===== src/rtl/hamming_decoder.sv =====
// -----------------------------------------------------------------------------
// hamming_decoder
//
// Hamming(7,4) single-error-correcting decoder with a two-stage registered
// pipeline and saturating statistics counters for bit-error-rate measurement.
//
// Codeword layout on i_data: [3:0] data d3..d0, [4] p0, [5] p1, [6] p2, with
//   p0 = d0^d1^d2, p1 = d1^d2^d3, p2 = d0^d1^d3.
//
// Stage 1 registers the codeword and its syndrome; stage 2 registers the
// corrected data word together with the syndrome and an error flag. A word
// presented with i_dv appears on o_dv exactly two cycles later. There is no
// backpressure, so one word per cycle is accepted and gaps in i_dv reappear
// unchanged on o_dv.
//
// Double-bit errors are not detected: they produce a nonzero syndrome and
// are miscorrected according to the syndrome map, with o_err=1.
//
// Ports:
//   i_clk       system clock, rising edge
//   i_rst_n     asynchronous active-low reset
//   i_data[6:0] received codeword
//   i_dv        i_data valid this cycle
//   i_clr       synchronous clear of both statistics counters
//   o_data[3:0] corrected data word (qualified by o_dv)
//   o_dv        output word valid
//   o_err       nonzero syndrome on this word (qualified by o_dv)
//   o_syndrome  syndrome {s2,s1,s0} (qualified by o_dv)
//   o_word_cnt  words decoded since reset/clear, saturating
//   o_err_cnt   words with nonzero syndrome since reset/clear, saturating
// -----------------------------------------------------------------------------
module hamming_decoder #(
    parameter int CNT_W = 16
) (
    input  logic             i_clk,
    input  logic             i_rst_n,
    input  logic [6:0]       i_data,
    input  logic             i_dv,
    input  logic             i_clr,
    output logic [3:0]       o_data,
    output logic             o_dv,
    output logic             o_err,
    output logic [2:0]       o_syndrome,
    output logic [CNT_W-1:0] o_word_cnt,
    output logic [CNT_W-1:0] o_err_cnt
);

    localparam logic [CNT_W-1:0] CNT_ONE = {{(CNT_W-1){1'b0}}, 1'b1};

    // Stage 1 registers
    logic [6:0]       cw_q;
    logic [2:0]       syn1_q;
    logic             v1_q;
    logic [2:0]       syn1_d;

    // Stage 2 registers
    logic [3:0]       data_q;
    logic [2:0]       syn2_q;
    logic             err_q;
    logic             dv_q;
    logic [3:0]       data_d;
    logic [3:0]       flip_mask;

    // Statistics counters
    logic [CNT_W-1:0] word_cnt_q;
    logic [CNT_W-1:0] word_cnt_d;
    logic [CNT_W-1:0] err_cnt_q;
    logic [CNT_W-1:0] err_cnt_d;

    // Syndrome of the incoming codeword: each bit re-checks one parity group.
    always_comb begin
        syn1_d = {i_data[6] ^ i_data[0] ^ i_data[1] ^ i_data[3],
                  i_data[5] ^ i_data[1] ^ i_data[2] ^ i_data[3],
                  i_data[4] ^ i_data[0] ^ i_data[1] ^ i_data[2]};
    end

    // Syndrome-to-data-bit map. Single-hot syndromes point at a parity bit,
    // so the data nibble passes through untouched in those cases.
    always_comb begin
        flip_mask = 4'b0000;
        case (syn1_q)
            3'b101:  flip_mask = 4'b0001;
            3'b111:  flip_mask = 4'b0010;
            3'b011:  flip_mask = 4'b0100;
            3'b110:  flip_mask = 4'b1000;
            default: flip_mask = 4'b0000;
        endcase
        data_d = cw_q[3:0] ^ flip_mask;
    end

    // Pipeline. Data registers load only when a valid word advances so the
    // outputs stay stable across gaps.
    always_ff @(posedge i_clk or negedge i_rst_n) begin
        if (!i_rst_n) begin
            cw_q   <= '0;
            syn1_q <= '0;
            v1_q   <= 1'b0;
            data_q <= '0;
            syn2_q <= '0;
            err_q  <= 1'b0;
            dv_q   <= 1'b0;
        end else begin
            v1_q <= i_dv;
            if (i_dv) begin
                cw_q   <= i_data;
                syn1_q <= syn1_d;
            end
            dv_q <= v1_q;
            if (v1_q) begin
                data_q <= data_d;
                syn2_q <= syn1_q;
                err_q  <= |syn1_q;
            end
        end
    end

    // Counters advance on each output word; clear wins over the increment
    // of the same cycle, so that word goes uncounted.
    always_comb begin
        word_cnt_d = word_cnt_q;
        err_cnt_d  = err_cnt_q;
        if (i_clr) begin
            word_cnt_d = '0;
            err_cnt_d  = '0;
        end else if (dv_q) begin
            if (!(&word_cnt_q)) begin
                word_cnt_d = word_cnt_q + CNT_ONE;
            end
            if (err_q && !(&err_cnt_q)) begin
                err_cnt_d = err_cnt_q + CNT_ONE;
            end
        end
    end

    always_ff @(posedge i_clk or negedge i_rst_n) begin
        if (!i_rst_n) begin
            word_cnt_q <= '0;
            err_cnt_q  <= '0;
        end else begin
            word_cnt_q <= word_cnt_d;
            err_cnt_q  <= err_cnt_d;
        end
    end

    assign o_data     = data_q;
    assign o_dv       = dv_q;
    assign o_err      = err_q;
    assign o_syndrome = syn2_q;
    assign o_word_cnt = word_cnt_q;
    assign o_err_cnt  = err_cnt_q;

endmodule


===== config.mk =====
export PLATFORM = ihp-sg13g2
export DESIGN_NAME = hamming_decoder
export DESIGN_NICKNAME = d
export VERILOG_FILES = /design/src/rtl/hamming_decoder.sv
export SDC_FILE = /design/constraint.sdc
export NUM_CORES = 1
export LEC_CHECK = 0
export BUFFER_PORTS_ARGS = -buffer_cell sg13g2_buf_2
export CORE_AREA = 17 17 111 160
export DETAILED_ROUTE_END_ITERATION = 10
export DIE_AREA = 0 0 128 177
export HOLD_SLACK_MARGIN = 0.02
export PLACE_DENSITY = 0.6
export SKIP_CTS_REPAIR_TIMING = 1
export SLEW_MARGIN = 30
export SYNTH_ARGS = -nofsm -noshare
export SYNTH_HDL_FRONTEND = slang
export SYNTH_SLANG_ARGS = --single-unit

===== constraint.sdc =====
create_clock -name i_clk -period 1.3 [get_ports i_clk]
set_clock_uncertainty 0.15 [all_clocks]
set_input_delay 0.26 -clock i_clk [delete_from_list [all_inputs] [get_ports i_clk]]
set_output_delay 0.26 -clock i_clk [all_outputs]
set_load 0.01 [all_outputs]

Yosys cells after proc, flatten, opt, wreduce, memory -nomap -nowiden
Cells that the tools add are included.
- add/subtract/negate cells: 2
- equal/unequal tests: 5
- multiplexer cells: 7
- bitwise operators: 10
- reductions and logical operators: 9
- operator list (kind ; count):
    $mux W16 ; 6
    $add A16 B1 Y16 const B ; 2
    $reduce_and A16 Y1 ; 2
    $pmux W4 S4 ; 1
    $eq A3 B3 Y1 const B ; 3
    $xor A1 B1 Y1 ; 9
    $reduce_and A2 Y1 ; 2
    $reduce_bool A2 Y1 ; 2
    $xor A4 B4 Y4 ; 1
    $eq A3 B2 Y1 const B ; 1
    $reduce_or A3 Y1 ; 1
    $ne A2 B2 Y1 const B ; 1
    $logic_and A1 B1 Y1 ; 1
    $logic_not A1 Y1 ; 1
- register bits after elaboration: 49
- bits of input ports: 11

Longest topological paths before layout
Gate-level depths: netlist of run 1.
- depth after elaboration: 6
- mapped depth: 5
- mapped depth without buffers: 4

Worst setup path after synthesis of run 1
No wires, ideal clock.
- path type: register -> register
- start: register dv_q, in the netlist o_dv
- end: register err_cnt_q[10], in the netlist o_err_cnt[10]
- data arrival time: 1025 ps
- data required time: 1028 ps
- setup slack: 3 ps
- cell stages (with the launch flop): 6
- buffers on the path: 1
- cells stage by stage: dfrbpq_1 > and4_1 > nand4_1 > buf_1 > nor4_1 > mux2_1
- longest elaborated chain between the ends: 2
- ends and longest elaborated chain (element ; RTL line ; RTL):
    from (decl) ; 60 ; logic dv_q;
    from (signal assigned) ; 108 ; dv_q <= v1_q;
    $reduce_bool A2 Y1 (no source line) ; n/a ;
    $reduce_and A2 Y1 (no source line) ; n/a ;
    to (signal assigned) ; 141 ; err_cnt_q <= err_cnt_d;
    to (decl) ; 67 ; logic [CNT_W-1:0] err_cnt_q;
Every way passes these cells.
A chain may end at the register's enable or synchronous reset.

Worst setup path in the final report of run 1
- start: register err_cnt_q[10], in the netlist o_err_cnt[10]
- end: register err_cnt_q[14], in the netlist o_err_cnt[14]
- longest elaborated chain between the ends: 5
- elaborated cells on any way between the ends: 9
- those cells by class: add/sub: 1; mux: 3; reduce/logical: 5
- ends and longest elaborated chain (element):
    parallel branches: the longest is 5 deep, another holds $add A16 B1 Y16
Parallel ways; which one is timed is not known. The select of a mux whose other input is x is not followed.

==> metrics, run 1 <==
R2R depth=5; Critical Path Max Stage Delay=approximately 0.21 ns; CP required=roughly 1.2 ns; pwr dens=approximately 600 mW/mm^2; reg-to-reg endpoint=o_err_cnt[14]; CTS Root Cell=buf_8; hold endpoint=v1_q; final net count=between 300 and 400; Worst Setup Path Type=reg -> reg; I/O pin cnt=52; min setup slack post-route=0.0706 ns; Comb pwr share=under 10%; multi-input gate area in the final layout=approximately 0.002 sq mm; setup violators final=0; Worst setup SP type=flop; CTS Buffer Depth=2; DRC=0; GR peak layer=Metal2; critical path peak fanout=6; top-area cell type share of the netlist area=a little over half; routed vias/inst=5.65; Die Wd=between 100 and 150 um; GRT Overall Usage=under 10%; Yosys warning total=1; number of clock sinks=49; leading area contributor after synthesis=dfrbpq_1; TritonCTS clock tree=built; die area=approximately 0.023 sq mm; status=finished clean; Reg power frac=between 60 and 70%; FF-to-FF Start=o_err_cnt[10]; Tmin final=about 1.2 ns; Post-synth top cells=dfrbpq_1, nor2_1, a21oi_1; CP max-delay cell=dfrbpq_1; number of I/O port buffers=between 50 and 60; Pint=2780 uW; Most used DFF post-synth=dfrbpq_1; gr ovfl total=0; Lkg Pwr=about 0.49 uW; H-tree depth=3; Metal4 track demand over resource=0%; Rel. slew slack=about nine tenths; Crit path max-delay family=simple AND/OR/NAND/NOR gates; beginning of the worst hold path=i_dv; core area=roughly 0.013 sq mm; # rows=37; n_taps=0; Cells after Synth=~260; Iteration-0 DRC Markers=between 60 and 70; Worst Hold Class=in -> reg; Mapped Area=between 0.004 and 0.005 sq mm; Net Sw Frac=16.7%; Seq/Total Area, Yosys=53.3%; Slew Limit Fails=0; number of global-route vias before repair=about 2100; fraction of layout instances using a drive strength above 1=about 23%; vias=about 2100; Max Cap Viol=0; initial antenna violation count=0; Clk network pwr share=a little over a quarter; crit end category=flop; Detail Placement HPWL=between 7 and 8 mm; RD Place Congestion=around 0.52; Routed WL=between 9 and 10 mm; Distinct cells, synth=24; mux share of post-synthesis cell area=about 7.7%; largest family of logic cells by synthesized area=simple AND/OR/NAND/NOR gates; max-fanout violation count=0; max frequency=0.813 GHz; Metal3 Use GR=approximately 7.7%; flop2flop setup slack=between 0.07 and 0.08 ns; CP bufs+invs=1; CTS Buf Count=9; cell with the most instances after synthesis=dfrbpq_1; largest cells by area after synthesis=dfrbpq_1, mux2_1, a21oi_1; hold depth=1; Setup WS pre-CTS=around 0.028 ns; syn nets=approximately 270; Area Overhead vs Synth=25.7%; Seq cells post-synth=49; critical path, cell by cell=nand4_1, buf_2, or3_1, nor3_1, mux2_1; largest net degree at the start of global routing=9; die height=around 180 um; Compound-Gate Fraction of Synth Area=8.26%; n_diodes=0; FF+latch area=between 0.002 and 0.0025 sq mm; endpoints failing hold=0; Avg Cell Area, Syn=17.7 sq um; crit path DAT=around 1.1 ns; xor/xnor share of the synthesized area=3.87%; WL/cell=between 20 and 25 um; first-pass GRT wire length=14.3 mm; fillcell total=between 800 and 900; setup tns final=0 ns; Initial Utilization=approximately a third; P_sw=560 uW; simple-gate share of the synthesized area=24.1%; fin crit share=between 90% and 100%; insertion delay to the later sink of the worst-skew pair=0.17 ns; maximum vdd drop=approximately 0.0054 V; clk slew on worst S/H paths=0.03 ns; Metal2 Usage GRT=roughly 16%; Detail Route Antenna Nets=0; Worst Tran Pin Value=approximately 0.21 ns; DR pass1 iterations=4
-- power by group through the flow --
stage	combinational, uW	sequential (uW)	clock [uW]
finish	253	2180	911
global route	286	2190	996
CTS	257	2180	939
detailed placement	257	2200	0
global placement	247	2200	0
floorplan	109	2210	0
-- worst max path at each step --
stage                        startpoint             to  slack, ns  cells past startpoint
final                     o_err_cnt[10]  o_err_cnt[14]       0.07                      5
after global routing      o_err_cnt[10]   o_err_cnt[9]      -0.01                      6
after CTS                          o_dv  o_err_cnt[10]       0.02                      5
after detailed placement           o_dv  o_err_cnt[10]       0.03                      5
after global placement    o_err_cnt[10]  o_err_cnt[10]       0.03                      6
after floorplan                    o_dv  o_err_cnt[10]      0.003                      5
-- sequential cells by signal, indices dropped and copies added, names as in the netlist --
register / flops
cw_q: 4
o_data: 4
o_dv: 1
o_err: 1
o_err_cnt: 16
o_syndrome: 3
o_word_cnt: 16
syn1_q: 3
v1_q: 1
-- through the flow --
stage | cells | total power (uW) | instance area (sq um) | utilization (%) | hold slack, ns
floorplan | 255 | 2320 | 4500 | - | 0.0914
global route | 371 | 3470 | 5660 | 43.3 | 0.0281
finish | 371 | 3350 | 5660 | 43.3 | 0.0405
global placement | 350 | 2450 | 5320 | 40.6 | 0.143
CTS | 366 | 3380 | 5570 | 42.5 | 0.0302
detailed placement | 350 | 2460 | 5320 | 40.6 | 0.139
-- area by class of cell --
type	count	share of cell area, %
flip-flops and latches	49	42.4
multi-input cells	185	35.5
clock buffers	9	3.75
clock inverters	7	0.673
repair buffers	108	16.5
inverters	13	1.25
-- layout by cell type, fill, tap and decap left out --
| master | instances |
|---|---|
| nor4_2 | 4 |
| buf_8 | 10 |
| o21ai_1 | 13 |
| nor4_1 | 2 |
| nand4_1 | 12 |
| and2_1 | 8 |
| nand2_1 | 8 |
| buf_4 | 3 |
| mux2_1 | 19 |
| nor2_1 | 30 |
| and4_1 | 4 |
| and3_1 | 1 |
| nand3_1 | 8 |
| nand2_2 | 1 |
| inv_1 | 20 |
| or2_1 | 1 |
| dfrbpq_1 | 49 |
| or3_2 | 2 |
| xor2_1 | 4 |
| and4_2 | 1 |
| a21oi_1 | 28 |
| buf_1 | 43 |
| nand3b_1 | 3 |
| nor2b_1 | 11 |
| nor3_1 | 11 |
| or3_1 | 4 |
| buf_2 | 61 |
| xnor2_1 | 8 |
| nor3_2 | 2 |
-- layer usage --
metal / part of all wire (%) / wire (um)
Metal5: 0 / 0
Metal4: 1.0 / 90
Metal3: 39 / 3530
Metal2: 60 / 5380
-- cell families (layout without fill, tap and decap cells) --
kind of cell              count (synthesis)  count (layout)
muxes                                    19              19
xor gates and xnor gates                 12              12
AOI/OAI and AO/OA                        41              41
and+or+nand+nor                         113             113
DFF                                      49              49
buffers and inverters                    21             137
No activity file was read; power rests on OpenSTA's default activity.
==> inputs of run 2 (changes only) <==
--- a/config.mk
+++ b/config.mk
@@ -11,6 +11,7 @@
 export DIE_AREA = 0 0 128 177
 export HOLD_SLACK_MARGIN = 0.02
 export PLACE_DENSITY = 0.6
+export RECOVER_POWER = 25
 export SKIP_CTS_REPAIR_TIMING = 1
 export SLEW_MARGIN = 30
 export SYNTH_ARGS = -nofsm -noshare
==> run 2 against run 1 <==
Die area did not move. Clock power about the same. First-iteration DRC count stayed put. Fmax unchanged. Flip-flop and latch count stayed put. Combinational power down 2%. Cell area down 0.38%. Highest routed layer unchanged.
==> metrics, run 2 (synthesis gave the netlist of run 1 again) <==
die height=177 um (unchanged); largest net degree at the start of global routing=9 (unchanged); Lkg Pwr=0.487 uW (+0.16%); die area=0.0227 sq mm (unchanged); maximum vdd drop=0.00540 V (about the same); max-fanout violation count=0 (unchanged); core area=0.0131 sq mm (unchanged); design area=0.00564 sq mm (-0.38%); CTS Buffer Depth=2 (unchanged); most common cell after layout, fill and taps aside=buf_2; final net count=377 (unchanged); area post-placement=0.00532 sq mm (unchanged); RD Place Congestion=0.518 (unchanged); endpoints failing hold=0 (unchanged); Worst Hold Class=in -> reg; WL/cell=24.3 um (unchanged); fin crit share=94.6% (about the same); crit path from=o_err_cnt[10]; CP required=1.21 ns (about the same); routed vias/inst=5.64 (about the same); DR pass1 iterations=4 (unchanged); Initial Utilization=34.4% (unchanged); Metal2 WL=5.38 mm (about the same); Routed WL=9.00 mm (unchanged); flop2flop setup slack=0.07 ns (about the same); hold_ws=0.0485 ns (+0.00802 ns); clk slew on worst S/H paths=0.03 ns (about the same); number of clock sinks=49 (unchanged); insertion delay to the later sink of the worst-skew pair=0.17 ns (about the same); Area Overhead vs Synth=25.3%; CTS Root Cell=buf_8; TritonCTS clock tree=built; DRC=0 (unchanged); gr ovfl total=0 (unchanged); Iteration-0 DRC Markers=68 (unchanged); Worst Tran Pin Value=0.213 ns (+0.000177 ns); Detail Route Antenna Nets=0 (unchanged); status=finished clean; crit end category=flop; # rows=37 (unchanged); fraction of layout instances using a drive strength above 1=21.6% (-1.1 points); CTS Buf Count=9 (unchanged); number of I/O port buffers=51 (unchanged); reg-to-reg endpoint=o_err_cnt[14]; worst setup path end=o_err_cnt[14]; pwr dens=592 mW/mm^2 (+0.26%); n_taps=0 (unchanged); Die Wd=128 um (unchanged); FF-to-FF Start=o_err_cnt[10]; fillcell total=829 (+0.12%); Worst setup SP type=flop; Rel. slew slack=91.5% (about the same); critical path peak fanout=6 (unchanged); number of global-route vias before repair=2148 (unchanged); Critical Path Max Stage Delay=0.21 ns (about the same); Metal4 wire len=100 um (+11%); n_diodes=0 (unchanged); I/O pin cnt=52 (unchanged); Tmin final=1.23 ns (-0.000000100 ns); first-pass GRT wire length=14.3 mm (unchanged); GRT Overall Usage=5.65% (unchanged); DR WL Metal3=3.52 mm (-0.17%); setup tns final=0 ns (unchanged); initial antenna violation count=0 (unchanged); CP max-delay cell=dfrbpq_1; Detail Placement HPWL=7.09 mm (unchanged); Max Cap Viol=0 (unchanged); setup violators final=0 (unchanged); crit path DAT=1.14 ns (about the same); vias=2094 (-0.095%); most frequent cells in the layout=buf_2, dfrbpq_1, buf_1, nor2_1, a21oi_1; R2R depth=5 (unchanged); Worst Setup Path Type=reg -> reg; H-tree depth=3 (unchanged); Slew Limit Fails=0 (unchanged); critical path, cell by cell=nand4_1, buf_2, or3_1, nor3_1, mux2_1; max frequency=0.813 GHz (unchanged)
## run 2: worst min path at each step
| stage | from | end | slack [ns] | cells after the start |
|---|---|---|---|---|
| 6_report | i_dv | v1_q | 0.05 | 1 |
| 4_1_cts | i_dv | v1_q | 0.03 | 1 |
| 2_1_floorplan | v1_q | o_dv | 0.09 | 0 |
| 3_3_place_gp | o_data[0] | o_data[0] | 0.14 | 2 |
| 5_1_grt | i_dv | v1_q | 0.04 | 1 |
| 3_5_place_dp | o_data[1] | o_data[1] | 0.14 | 2 |
## run 2: final cells by class
class                      instances  area, sq um  area share (%)
timing repair buffer             108          911            16.1
multi-input combinational        185         2010            35.6
inverter                          13         70.8            1.25
clock inverter                     7         38.1           0.675
sequential                        49         2400            42.6
clock buffer                       9          212            3.76
## run 2: worst max-delay path: cells and delay by family, from the launching register on
| kind | cells | cell delay (ns) |
|---|---|---|
| buffers and inverters | 1 | 0.14 |
| flip-flops | 1 | 0.21 |
| multiplexers | 1 | 0.19 |
| AND/OR/NAND/NOR | 3 | 0.43 |
## run 2: through the flow
stage | utilization [%] | setup WS, ns | total power (uW) | cells
final | 43.1 | 0.0706 | 3340 | 371
after global routing | 43.1 | -0.0125 | 3470 | 371
after CTS | 42.5 | 0.0171 | 3380 | 366
after detailed placement | 40.6 | 0.0283 | 2460 | 350
after global placement | 40.6 | 0.0307 | 2450 | 350
after floorplan | - | 0.00279 | 2320 | 255
## run 2: metal layers
layer,share of wire (%),GRT usage (%),up-vias
Metal1,-,-,1167
Metal2,60,15.7,908
Metal3,39,7.73,19
Metal4,1.1,0,0
Metal5,0,0,-
## run 2: report_power, final
group          switching [uW]  internal, uW
registers                45.8          2140
logic                     129           120
clock network             385           526
